### config.mk
export PLATFORM = asap7
export DESIGN_NAME = boot_loader
export DESIGN_NICKNAME = d
export VERILOG_FILES = /design/src/rtl/boot_loader.sv
export SDC_FILE = /design/constraint.sdc
export NUM_CORES = 1
export LEC_CHECK = 0
export BUFFER_PORTS_ARGS = -buffer_cell BUFx2_ASAP7_75t_R
export CAP_MARGIN = 20
export CORE_ASPECT_RATIO = 1.4
export CORE_MARGIN = 1.5
export CORE_UTILIZATION = 59
export CORNER = BC
export DETAILED_ROUTE_END_ITERATION = 10
export GPL_TIMING_DRIVEN = 0
export HOLD_SLACK_MARGIN = 2.0
export PLACE_DENSITY = 0.82
export SYNTH_ARGS = -nofsm -noshare
export SYNTH_HDL_FRONTEND = slang
export SYNTH_SLANG_ARGS = --single-unit
### constraint.sdc
# times in ps, capacitances in fF
create_clock -name clk -period 280 [get_ports clk]
set_clock_uncertainty 10 [all_clocks]
set_input_delay 56 -clock clk [delete_from_list [all_inputs] [get_ports clk]]
set_output_delay 56 -clock clk [all_outputs]
set_load 1 [all_outputs]
### src/rtl/boot_loader.sv
// Byte-stream program loader: assembles words, writes them into CPU RAM from
// address 0, verifies an XOR checksum and releases the CPU reset on success.
module boot_loader #(
  parameter int WORD_WIDTH = 32,
  parameter int ADDR_WIDTH = 8
) (
  input  logic                  clk,
  input  logic                  rst,
  input  logic                  in_valid,
  input  logic [7:0]            in_data,
  output logic                  in_ready,
  input  logic                  reload,
  output logic                  mem_we,
  output logic [ADDR_WIDTH-1:0] mem_addr,
  output logic [WORD_WIDTH-1:0] mem_wdata,
  output logic                  cpu_rst_n,
  output logic                  done,
  output logic                  error,
  output logic [ADDR_WIDTH:0]   words_loaded
);

  localparam int BYTES_PER_WORD = WORD_WIDTH / 8;
  localparam int BC_W = (BYTES_PER_WORD > 1) ? $clog2(BYTES_PER_WORD) : 1;
  localparam logic [BC_W-1:0] LAST_BYTE = BC_W'(BYTES_PER_WORD - 1);
  localparam logic [31:0] DEPTH = 32'd1 << ADDR_WIDTH;

  typedef enum logic [2:0] {
    IDLE  = 3'd0,
    LOAD  = 3'd1,
    CHECK = 3'd2,
    DONE  = 3'd3,
    ERROR = 3'd4
  } state_t;

  state_t                state_r;
  state_t                next_state_s;
  logic [7:0]            count_r;
  logic [BC_W-1:0]       byte_cnt_r;
  logic [7:0]            word_cnt_r;
  logic [WORD_WIDTH-1:0] shift_r;
  logic [7:0]            csum_r;

  logic                  xfer_s;
  logic                  word_end_s;
  logic                  last_word_s;
  logic                  in_range_s;
  logic                  write_s;
  logic [WORD_WIDTH-1:0] new_word_s;
  logic                  accept_s;
  logic                  done_s;
  logic                  error_s;

  function automatic logic [7:0] csum_update(input logic [7:0] csum, input logic [7:0] data);
    return csum ^ data;
  endfunction

  assign xfer_s      = in_valid & in_ready;
  assign new_word_s  = WORD_WIDTH'({shift_r, in_data});
  assign word_end_s  = (state_r == LOAD) & xfer_s & (byte_cnt_r == LAST_BYTE);
  assign last_word_s = word_end_s & (word_cnt_r == (count_r - 8'd1));
  // Words beyond the RAM depth are consumed and checksummed but never written.
  assign in_range_s  = (32'(word_cnt_r) < DEPTH);
  assign write_s     = word_end_s & in_range_s;

  // State register.
  always_ff @(posedge clk or negedge rst) begin
    if (!rst) begin
      state_r <= IDLE;
    end else begin
      state_r <= next_state_s;
    end
  end

  // Next-state decode.
  always_comb begin
    next_state_s = state_r;
    case (state_r)
      IDLE: begin
        if (xfer_s) begin
          next_state_s = (in_data == 8'd0) ? CHECK : LOAD;
        end else begin
          next_state_s = IDLE;
        end
      end
      LOAD: begin
        if (last_word_s) begin
          next_state_s = CHECK;
        end else begin
          next_state_s = LOAD;
        end
      end
      CHECK: begin
        if (xfer_s) begin
          next_state_s = (in_data == csum_r) ? DONE : ERROR;
        end else begin
          next_state_s = CHECK;
        end
      end
      DONE, ERROR: begin
        if (reload) begin
          next_state_s = IDLE;
        end else begin
          next_state_s = state_r;
        end
      end
      default: next_state_s = IDLE;
    endcase
  end

  // Output decode from the upcoming state so the registered outputs track it.
  always_comb begin
    accept_s = 1'b0;
    done_s   = 1'b0;
    error_s  = 1'b0;
    case (next_state_s)
      IDLE, LOAD, CHECK: accept_s = 1'b1;
      DONE:              done_s   = 1'b1;
      ERROR:             error_s  = 1'b1;
      default:           accept_s = 1'b0;
    endcase
  end

  // Registered status outputs.
  always_ff @(posedge clk or negedge rst) begin
    if (!rst) begin
      in_ready  <= 1'b0;
      done      <= 1'b0;
      error     <= 1'b0;
      cpu_rst_n <= 1'b0;
    end else begin
      in_ready  <= accept_s;
      done      <= done_s;
      error     <= error_s;
      cpu_rst_n <= done_s;
    end
  end

  // RAM write port; address and data hold between strobes.
  always_ff @(posedge clk or negedge rst) begin
    if (!rst) begin
      mem_we    <= 1'b0;
      mem_addr  <= '0;
      mem_wdata <= '0;
    end else begin
      mem_we <= write_s;
      if (write_s) begin
        mem_addr  <= ADDR_WIDTH'(word_cnt_r);
        mem_wdata <= new_word_s;
      end
    end
  end

  // Written-word counter, cleared when a reload restarts the loader.
  always_ff @(posedge clk or negedge rst) begin
    if (!rst) begin
      words_loaded <= '0;
    end else if (((state_r == DONE) || (state_r == ERROR)) && reload) begin
      words_loaded <= '0;
    end else if (write_s) begin
      words_loaded <= words_loaded + (ADDR_WIDTH + 1)'(1);
    end
  end

  // Stream parsing: count latch, byte/word position, word assembly, checksum.
  always_ff @(posedge clk or negedge rst) begin
    if (!rst) begin
      count_r    <= 8'd0;
      byte_cnt_r <= '0;
      word_cnt_r <= 8'd0;
      shift_r    <= '0;
      csum_r     <= 8'd0;
    end else begin
      case (state_r)
        IDLE: begin
          if (xfer_s) begin
            count_r    <= in_data;
            byte_cnt_r <= '0;
            word_cnt_r <= 8'd0;
            shift_r    <= '0;
            csum_r     <= 8'd0;
          end
        end
        LOAD: begin
          if (xfer_s) begin
            shift_r <= new_word_s;
            csum_r  <= csum_update(csum_r, in_data);
            if (byte_cnt_r == LAST_BYTE) begin
              byte_cnt_r <= '0;
              word_cnt_r <= word_cnt_r + 8'd1;
            end else begin
              byte_cnt_r <= byte_cnt_r + BC_W'(1);
            end
          end
        end
        default: begin
          count_r <= count_r;
        end
      endcase
    end
  end

endmodule
Word-level counts from Yosys, hierarchy flattened
Index checks and enable logic that the tools add are counted.
Cells by class
  reduce and logical (&&, ||, !) cells: 12
  bitwise gates (word level): 5
  eq/ne operators: 14
  $add $sub $neg: 4
  mux-type cells: 25
Operators with widths (number)
  24-bit two-way mux: 2
  24-bit one-hot mux with 2 select lines: 1
  8-bit two-way mux: 4
  8-bit one-hot mux with 2 select lines: 2
  9-bit two-way mux: 2
  8-bit == test: 2
  3-bit by 2-bit == test with 1-bit output, second input constant: 4
  2-bit two-way mux: 6
  3-bit one-hot mux with 4 select lines: 1
  9-bit by 1-bit adder with 9-bit output, second input constant: 1
  3-bit two-way mux: 3
  8-bit by 1-bit adder with 8-bit output, second input constant: 1
  8-bit logical NOT: 1
  8-bit by 1-bit subtractor with 8-bit output, second input constant: 1
  8-bit XOR: 1
  3-bit by 1-bit == test with 1-bit output, second input constant: 2
  3-bit == test, second input constant: 2
  3-bit logical NOT: 2
  1-bit bitwise AND: 4
  2-bit inequality test, second input constant: 2
  2-bit one-hot mux with 2 select lines: 1
  4-bit AND reduction: 1
  2-bit nonzero test: 2
  1-bit two-way mux: 3
  other kinds (9): 9
Word-level totals
  output and inout port bits: 54
  bits of input ports: 12
  flip-flop bits (word level): 106
  word-level logic and storage cells: 73

Depth between registers and ports, before layout
Gate-level depths: netlist of the first run.
  word-level depth: 9
  mapped depth: 8
  mapped depth without buffers: 6

Least setup slack after synthesis of the first run
No wires, ideal clock.
  path type: register -> register
  from: register state_r[1]
  to: register mem_wdata[16]
  slack: 66.9 ps
  path buffers: 2
  data required time: 255.3 ps
  setup time: 14.7 ps
  stages on the path, launching flop included: 9
  data arrival time: 188.4 ps
  period minus slack after synthesis: 213.1 ps
  path through: DFFASRHQNx1 -> AND2x2 -> AND4x1 -> BUFx3 -> NAND2x1 -> INVx2 -> BUFx3 -> NAND2x1 -> OA21x2
Between the ends
  longest elaborated chain between the ends: 3
RTL lines
  from (decl): RTL line 35  | state_t state_r;
  from (signal assigned): RTL line 70  | state_r <= next_state_s;
  3-bit by 1-bit == test with 1-bit output: RTL line 59  | assign word_end_s = (state_r == LOAD) & xfer_s & (byte_cnt_r == LAST_BYTE);
  1-bit bitwise AND (2 in a row): RTL line 59
  to (signal assigned): RTL line 148  | mem_wdata <= new_word_s;
  to (decl): RTL line 15  | output logic [WORD_WIDTH-1:0] mem_wdata,
Every way passes these cells.
A chain may end at the register's enable or synchronous reset.

Worst setup path after layout of the first run
  from: register state_r[0]
  to: register mem_wdata[14]
The elaborated chain is that of the path after synthesis.

==> qor.yml, run 1 <==
status: "finished, final reports clean"
die-area_um2: 203
tightest_slew_ps: 104
m3RoutedLength_um: 790
die-height_um: 16.3
worstSkewPairLatency_ps: 51
synth_async_sr_flop_share_pct: 100
area_growth_pct: 19.7
power_density_nw_per_um2: 28000
cp_slowest_stage_delay_ps: 61
timing_max_transition_violations_final: 0
place.detailed.hpwl_um: 1100
synth.yosys.seq_area_share_pct: 53.5
detail_route.drc_violations: 0
diodes: 0
floorplan.initialDensity_pct: 60.7
worst-r2r-cell-count: 7
crit_required_ps: 307
grt_start_max_net_pins: 43
yosys.area_share.simple_pct: 17.3
overflow: 0
postCtsSetupRepairBufs: 0
drt-vias-per-instance: 6.60
critical_path.max_fanout: 10
placementRows: 48
max-slew-margin-rel_pct: 67.6
yosys_most_used_dff: "DFFASRHQNx1_ASAP7_75t_R"
maxCapViolCount: 0
critical_path.top_delay_family: "buffers and inverters"
ir_drop_mv: 8.10
clkSinkCount: 105
cts-buffers-inserted: 9
first_pass_grt_wire_length_um: 2320
ys_types: 34
syn-instance-count: 479
leakagePower_uw: 0.0409
min_period_ps: 252
clock_tree.buffer_depth: 2
cell_area_after_technology_mapping_um2: 74.4
avgRoutedWirePerCell_um: 1.89
boundaryPins: 66
synth_adder_area_share_pct: 0
wl_m4_um: 118
grt_pass1_vias: 4683
critical_path.n_buffers_inverters: 4
post-route-period-util_pct: 89.9
synth-warning-count: 1
xor_xnor_cell_area_share_of_the_yosys_netlist_pct: 4.31
postSynthAreaPerCell_um2: 0.155
chain_of_cells_forming_the_critical_path: "INVx1 -> AND4x1 -> BUFx3 -> NAND2x1 -> INVx2 -> BUFx2 -> OA21x2"
setup_violations: 0
place.gp.congestion: 0.540
critPathKind: "reg2reg"
achievable-frequency_mhz: 3970
num_vias: 5019
synth_commonest_cells: "105 x DFFASRHQNx1_ASAP7_75t_R, 74 x INVx1_ASAP7_75t_R, 43 x OA21x2_ASAP7_75t_R, 36 x NAND2x1_ASAP7_75t_R"
path_clk_slew_ps: 23
drt-initial-drc-count: 167
finalHoldViolCount: 0
cts_tree: "built"
netlist.top_cell.by_area: "DFFASRHQNx1_ASAP7_75t_R"
cts_max_level: 3
netlist_top_cells_area: "DFFASRHQNx1_ASAP7_75t_R 54%, OA21x2_ASAP7_75t_R 5.9%, INVx1_ASAP7_75t_R 4.4%"
cp.depth: 7
critical-path-slowest-cell: "DFFASRHQNx1_ASAP7_75t_R"
timing.setup.tns_ps: 0
fp.coreArea_um2: 122
track_usage_pct: 8.75
postRouteWirelength_um: 1430
clk_root_buffer_cell: "BUFx4_ASAP7_75t_R"
timing.critical_path.from_type: "register"
remaining_number_of_nets_flagged_by_the_antenna_check_after_routing: 0
hold_ws_ps: 8.19
timing.hold.worst.class: "in2async"
layout.nets: 671
die_x_um: 12.5
wl_m2_um: 479
fill_cells: 659
cp-end-kind: "register"
ctsResizeCount: 0
synth_comb_area_leader: "compound AO/OA/AOI/OAI gates"
synth_top_area_share_pct: 53.5
yosysMostFrequentCell: "DFFASRHQNx1_ASAP7_75t_R"
worst_ep_arrival_time_ps: 279
cts_hold_buf: 0
final_layout_size_suffix_gt1_share_pct: 29.5
place.port_buffers: 63
synth_seq_cells: 105
grt_setup_unrepaired: "no"
drt-pass1-iter-count: 4
compound_gate_fraction_of_synth_area_pct: 17.3
## power by group
part | total [µW] | switching (µW) | internal (µW) | leakage (µW)
Sequential | 1070 | 195 | 875 | 0.0121
Clock | 341 | 201 | 140 | 0.00153
Combinational | 1080 | 485 | 593 | 0.0273
Total | 2490 | 881 | 1610 | 0.0409
## worst paths after layout
check / startpoint / to / slack (ps)
setup / recovery: state_r[0]$_DFF_PN0_ / mem_wdata[14]$_DFFE_PN0P_ / 28
hold / removal: rst / mem_addr[4]$_DFFE_PN0P_ / 8
setup reg to reg: state_r[0]$_DFF_PN0_ / mem_wdata[14]$_DFFE_PN0P_ / 28
hold reg to reg: shift_r[0]$_DFFE_PN0P_ / shift_r[8]$_DFFE_PN0P_ / 26
max in group asynchronous: rst / csum_r[6]$_DFFE_PN0P_ / 180
min in group clk: in_data[3] / shift_r[3]$_DFFE_PN0P_ / 14
## layout by cell type (no fill, tap or decap), types with 2 or more instances in the layout
cell type and instances:
BUFx6f_ASAP7_75t_R 2, OAI21x1_ASAP7_75t_R 7, XNOR2x2_ASAP7_75t_R 15, AND2x2_ASAP7_75t_R 9, AND4x1_ASAP7_75t_R 6, BUFx12_ASAP7_75t_R 2, AOI21x1_ASAP7_75t_R 2, INVx5_ASAP7_75t_R 3
BUFx4_ASAP7_75t_R 9, NOR2x1_ASAP7_75t_R 9, XOR2x2_ASAP7_75t_R 5, BUFx16f_ASAP7_75t_R 2, AND5x1_ASAP7_75t_R 5, AND3x1_ASAP7_75t_R 25, AO22x1_ASAP7_75t_R 8, INVx1_ASAP7_75t_R 74
OR4x1_ASAP7_75t_R 10, INVx2_ASAP7_75t_R 2, BUFx2_ASAP7_75t_R 78, BUFx3_ASAP7_75t_R 8, NAND2x1_ASAP7_75t_R 36, AO211x2_ASAP7_75t_R 2, AO21x1_ASAP7_75t_R 25, OR2x2_ASAP7_75t_R 9
OR5x1_ASAP7_75t_R 5, OAI22x1_ASAP7_75t_R 22, OR3x1_ASAP7_75t_R 21, DFFASRHQNx1_ASAP7_75t_R 105, OA21x2_ASAP7_75t_R 43, TIEHIx1_ASAP7_75t_R 105
## logic make-up after synthesis
group | after synthesis
AND/OR/NAND/NOR | 139
AO/OA/AOI/OAI | 112
flip-flops | 105
buffers and inverters | 102
XOR/XNOR | 20
other | 1
## registers in the layout (all words and copies together), names as in the netlist
register / count
state_r: 2
count_r: 8
done: 1
byte_cnt_r: 2
shift_r: 24
word_cnt_r: 8
words_loaded: 9
error: 1
mem_wdata: 32
mem_addr: 8
csum_r: 8
mem_we: 1
in_ready: 1
## per-stage QoR
| step | utilization [%] | total power (µW) | setup slack (ps) | cells | instance area, µm² |
|---|---|---|---|---|---|
| finish | 72.7 | 2490 | 28.2 | 760 | 89.1 |
| global route | 72.7 | 2570 | 22.9 | 760 | 89.1 |
| CTS | 72.7 | 2500 | 33.4 | 760 | 89.1 |
| detailed placement | 71.0 | 2170 | 33.5 | 744 | 87.0 |
| global placement | 70.5 | 2140 | 36.7 | 742 | 86.3 |
| floorplan | - | 1900 | 66.9 | 583 | 78.9 |
## area by class of cell
class	count	area [µm²]	area share [%]
Tie cell	105	4.59	5.16
Timing Repair Buffer	65	5.23	5.88
Clock inverter	5	0.700	0.786
Multi-Input combinational cell	271	29.0	32.5
Tap cell	96	2.80	3.14
Sequential cell	105	39.8	44.7
Clock buffer	11	1.39	1.56
Inverter	77	3.47	3.90
Buffer	25	2.08	2.34
## metal layers
| metal | share of wire, % | global-route usage (%) | vias up |
|---|---|---|---|
| M7 | 0 | 0 | - |
| M6 | 0 | 0 | 0 |
| M5 | 3.1 | 2.13 | 0 |
| M4 | 8.2 | 2.14 | 45 |
| M3 | 55 | 19.3 | 285 |
| M2 | 33 | 18.8 | 2836 |
| M1 | - | - | 1853 |
No activity file was read; power rests on OpenSTA's default activity.
==> run 2, diff against run 1 <==
--- a/config.mk
+++ b/config.mk
@@ -9,12 +9,13 @@
 export CAP_MARGIN = 20
 export CORE_ASPECT_RATIO = 1.4
 export CORE_MARGIN = 1.5
-export CORE_UTILIZATION = 59
+export CORE_UTILIZATION = 60
 export CORNER = BC
+export CTS_BUF_LIST = BUFx4_ASAP7_75t_R
 export DETAILED_ROUTE_END_ITERATION = 10
 export GPL_TIMING_DRIVEN = 0
 export HOLD_SLACK_MARGIN = 2.0
-export PLACE_DENSITY = 0.82
+export PLACE_DENSITY = 0.83
 export SYNTH_ARGS = -nofsm -noshare
 export SYNTH_HDL_FRONTEND = slang
 export SYNTH_SLANG_ARGS = --single-unit
==> run 2 against run 1 <==
Compared with the run above:
- final cell count did not move
- register-to-register slack better by 7 ps
- non-clock buffer count did not move
- power shrank 2.0%
- worst hold slack lost 3.2 ps
- critical path depth did not move
- sequential share of layout area is 0.19 points higher
- fmax rose by 2.8%
- flip-flop and latch count did not move
- clock power down 15%
- critical endpoint is now mem_wdata[11]$_DFFE_PN0P_
- largest power group unchanged
==> qor.yml, run 2 (synthesis results as in run 1) <==
fp.coreArea_um2: 122
critical_path.max_fanout: 10
drt-pass1-iter-count: 4
die-area_um2: 201
dp_worst_setup_slack_ps: 36.1
postCtsSetupRepairBufs: 0
overflow: 0
maxCapViolCount: 0
final_layout_size_suffix_gt1_share_pct: 29.5
area_growth_pct: 19.2
clock_tree.buffer_depth: 2
critical_path.n_buffers_inverters: 4
timing_max_transition_violations_final: 0
cts-buffers-inserted: 9
path_clk_slew_ps: 23
layout.nets: 671
boundaryPins: 66
remaining_number_of_nets_flagged_by_the_antenna_check_after_routing: 0
critPathKind: "reg2reg"
timing.critical_path.from_type: "register"
detail_route.drc_violations: 0
placed_cells: 744
status: "finished, final reports clean"
post_layout_util_pct: 72.8
min_period_ps: 245
die-height_um: 16.2
critical-path-slowest-cell: "DFFASRHQNx1_ASAP7_75t_R"
cp-end-kind: "register"
largestRegisters: "mem_wdata: 32 flops, shift_r: 24 flops, words_loaded: 9 flops"
place.port_buffers: 63
crit_required_ps: 306
finalHoldViolCount: 0
cts_max_level: 3
m3RoutedLength_um: 786
grt_setup_unrepaired: "no"
wl_m4_um: 116
num_vias: 5075
worstSkewPairLatency_ps: 51
power_density_nw_per_um2: 27500
post-route-period-util_pct: 87.4
achievable-frequency_mhz: 4080
cts_hold_buf: 0
layout.cells.non_filler: 760
leakagePower_uw: 0.0405
setup_violations: 0
diodes: 0
grt_pass1_vias: 4624
first_pass_grt_wire_length_um: 2270
place.gp.congestion: 0.545
grt_start_max_net_pins: 44
largest_register_ffs: 32
setup.reg_to_reg.worst_slack_ps: 35
detailed_place.area_um2: 87.0
timing.setup.tns_ps: 0
worst_ep_arrival_time_ps: 271
clk_root_buffer_cell: "BUFx4_ASAP7_75t_R"
max-slew-margin-rel_pct: 69.6
die_x_um: 12.4
place.detailed.hpwl_um: 1080
wl_m2_um: 481
ir_drop_mv: 7.48
clkSinkCount: 105
track_usage_pct: 8.67
regMostFlops: "mem_wdata"
drt-initial-drc-count: 119
avgRoutedWirePerCell_um: 1.87
timing.hold.worst.class: "in2async"
floorplan.initialDensity_pct: 61.1
ctsResizeCount: 0
highest_count_cells_in_the_layout_ignoring_fill_and_taps: "105 x DFFASRHQNx1_ASAP7_75t_R, 105 x TIEHIx1_ASAP7_75t_R, 78 x BUFx2_ASAP7_75t_R"
drt-vias-per-instance: 6.68
layout.cell_area.non_filler_um2: 88.7
chain_of_cells_forming_the_critical_path: "INVx1 -> AND4x1 -> BUFx3 -> NAND2x1 -> INVx2 -> BUFx2 -> OA21x2"
cp_slowest_stage_delay_ps: 59
tightest_slew_ps: 97.4
placementRows: 48
layout_setup_ws_ps: 35.2
critical_path.top_delay_family: "buffers and inverters"
postRouteWirelength_um: 1420
cts_tree: "built"
-- run 2: routing by layer --
layer  GRT usage, %  part of all wire (%)
M2             18.6                    34
M3             19.2                    55
M4             1.65                   8.2
M5             2.50                   2.4
M6                0                     0
M7                0                     0
-- run 2: worst paths after layout --
path	end	from	cells after the start
max in group asynchronous	mem_wdata[11]$_DFFE_PN0P_	rst	3
worst max register to register	mem_wdata[11]$_DFFE_PN0P_	state_r[0]$_DFF_PN0_	7
worst min register to register	shift_r[9]$_DFFE_PN0P_	shift_r[1]$_DFFE_PN0P_	1
worst max-delay path	mem_wdata[11]$_DFFE_PN0P_	state_r[0]$_DFF_PN0_	7
worst min-delay path	mem_addr[3]$_DFFE_PN0P_	rst	1
min in group clk	shift_r[2]$_DFFE_PN0P_	in_data[2]	2
-- run 2: report_power, final --
group	leakage, µW	switching (µW)	total [µW]	internal, µW
Combinational	0.0273	487	1080	593
Sequential	0.0121	194	1070	875
Clock	0.00109	186	290	104
Total	0.0405	867	2440	1570
-- run 2: through the flow --
stage	hold slack, ps	power [µW]
2_1_floorplan	27.7	1900
3_3_place_gp	28.3	2140
3_5_place_dp	28.3	2170
4_1_cts	7.25	2450
5_1_grt	5.65	2520
6_report	4.95	2440
-- run 2: area by class of cell --
class                   instances  area (µm²)
clock inverters                 5       0.583
clock buffers                  11        1.12
flip-flops and latches        105        39.8
fillers                       635        33.1
multi-input cells             271        29.0
well taps                      96        2.80
tie cells                     105        4.59
plain buffers                  25        2.08
repair buffers                 65        5.23
inverters                      77        3.47
==> run 3, diff against run 2 <==
--- a/config.mk
+++ b/config.mk
@@ -13,9 +13,10 @@
 export CORNER = BC
 export CTS_BUF_LIST = BUFx4_ASAP7_75t_R
 export DETAILED_ROUTE_END_ITERATION = 10
-export GPL_TIMING_DRIVEN = 0
+export GPL_TIMING_DRIVEN = 1
 export HOLD_SLACK_MARGIN = 2.0
 export PLACE_DENSITY = 0.83
+export REMOVE_ABC_BUFFERS = 1
 export SYNTH_ARGS = -nofsm -noshare
 export SYNTH_HDL_FRONTEND = slang
 export SYNTH_SLANG_ARGS = --single-unit
==> run 3 against run 2 <==
Compared with the run above:
- global-route usage up 0.069 points
- combinational power about the same
- count of clock-buffer cells in the layout down 1
- largest cell class unchanged
==> qor.yml, run 3 (synthesis results as in run 1) <==
status: "finished, final reports clean"
totalPowerFinal_uw: 2410
grt_pass1_vias: 4699
drt-vias-per-instance: 6.61
timing.critical_path.from_type: "register"
area_growth_pct: 16.9
min_period_ps: 243
timing_max_transition_violations_final: 0
place.gp.congestion: 0.544
cts_hold_buf: 0
m3RoutedLength_um: 788
achievable-frequency_mhz: 4120
leakagePower_uw: 0.0391
critical_path.max_fanout: 24
crit_required_ps: 307
avgRoutedWirePerCell_um: 1.89
final_layout_size_suffix_gt1_share_pct: 28.0
postCtsSetupRepairBufs: 0
maxCapViolCount: 0
fp.coreArea_um2: 122
largestRegisters: "mem_wdata: 32 flops, shift_r: 24 flops, words_loaded: 9 flops"
drt-initial-drc-count: 198
worst_ep_arrival_time_ps: 269
wl_m2_um: 452
power_density_nw_per_um2: 27700
cp-end-kind: "register"
timing.hold.worst.class: "in2async"
highest_count_cells_in_the_layout_ignoring_fill_and_taps: "105 x DFFASRHQNx1_ASAP7_75t_R, 105 x TIEHIx1_ASAP7_75t_R, 74 x INVx1_ASAP7_75t_R"
remaining_number_of_nets_flagged_by_the_antenna_check_after_routing: 0
die-area_um2: 201
postRouteWirelength_um: 1410
boundaryPins: 66
place.port_buffers: 65
detail_route.drc_violations: 0
largest_register_ffs: 32
regMostFlops: "mem_wdata"
first_pass_grt_wire_length_um: 2300
tightest_slew_ps: 110
diodes: 0
cts_max_level: 3
ir_drop_mv: 7.39
setup_violations: 0
worstSkewPairLatency_ps: 50
critPathKind: "reg2reg"
timing.setup.tns_ps: 0
clk_root_buffer_cell: "BUFx4_ASAP7_75t_R"
die-height_um: 16.2
grt_setup_unrepaired: "no"
cts_tree: "built"
cts-buffers-inserted: 9
num_vias: 4930
finalHoldViolCount: 0
max-slew-margin-rel_pct: 65.6
die_x_um: 12.4
wl_m4_um: 136
clkSinkCount: 105
drt-pass1-iter-count: 4
overflow: 0
floorplan.initialDensity_pct: 61.1
ctsResizeCount: 0
track_usage_pct: 8.74
path_clk_slew_ps: 23
placementRows: 48
clock_tree.buffer_depth: 2
layout.nets: 658
grt_start_max_net_pins: 44
place.detailed.hpwl_um: 1050
post-route-period-util_pct: 86.7
[run 3: final timing paths]
path                                                 from                         to  slack (ps)  depth (start not counted)
worst max register to register  byte_cnt_r[0]$_DFFE_PN0P_  mem_wdata[21]$_DFFE_PN0P_          37                          7
worst min-delay path                                  rst    mem_addr[7]$_DFFE_PN0P_           9                          1
worst max-delay path            byte_cnt_r[0]$_DFFE_PN0P_  mem_wdata[21]$_DFFE_PN0P_          37                          7
min in group clk                               in_data[3]     shift_r[3]$_DFFE_PN0P_          16                          2
worst min register to register     shift_r[6]$_DFFE_PN0P_    shift_r[14]$_DFFE_PN0P_          27                          1
max in group asynchronous                             rst   mem_wdata[8]$_DFFE_PN0P_         178                          2
[run 3: stage by stage]
stage	cell area (µm²)	cells	worst slack, ps	hold slack, ps	util (%)
after floorplan	76.9	558	-65.6	27.7	-
after global placement	85.6	731	45.7	28.2	70.3
after detailed placement	85.6	731	44.5	28.5	70.3
after CTS	87.0	746	42.1	11.1	71.4
after global routing	87.0	746	31.0	8.73	71.4
final	87.0	746	37.3	9.09	71.4
[run 3: final cells by class]
| class | count | area, µm² |
|---|---|---|
| fillers | 634 | 34.8 |
| multi-input cells | 271 | 29.0 |
| tie cells | 105 | 4.59 |
| clock buffers | 10 | 1.02 |
| inverters | 77 | 3.47 |
| clock inverters | 5 | 0.379 |
| flip-flops and latches | 105 | 39.8 |
| well taps | 96 | 2.80 |
| repair buffers | 77 | 5.90 |
[run 3: critical path, cell delays in order (launching register included)]
cell and delay (ps):
DFFASRHQNx1_ASAP7_75t_R 57, OR2x2_ASAP7_75t_R 23, INVx1_ASAP7_75t_R 22, NAND2x1_ASAP7_75t_R 23, INVx2_ASAP7_75t_R 19, BUFx3_ASAP7_75t_R 33, NAND2x1_ASAP7_75t_R 15, OA21x2_ASAP7_75t_R 17
[run 3: layer usage]
| layer | share of wire [%] | GRT usage [%] | vias up |
|---|---|---|---|
| M7 | 0 | 0 | - |
| M6 | 0 | 0 | 0 |
| M3 | 56 | 19.4 | 326 |
| M2 | 32 | 18.5 | 2724 |
| M4 | 9.7 | 2.43 | 54 |
| M5 | 2.2 | 2.00 | 0 |
| M1 | - | - | 1826 |
[run 3: power by group]
part           switching [µW]  internal, µW
registers                 199           875
clock network             183          95.6
logic                     473           580
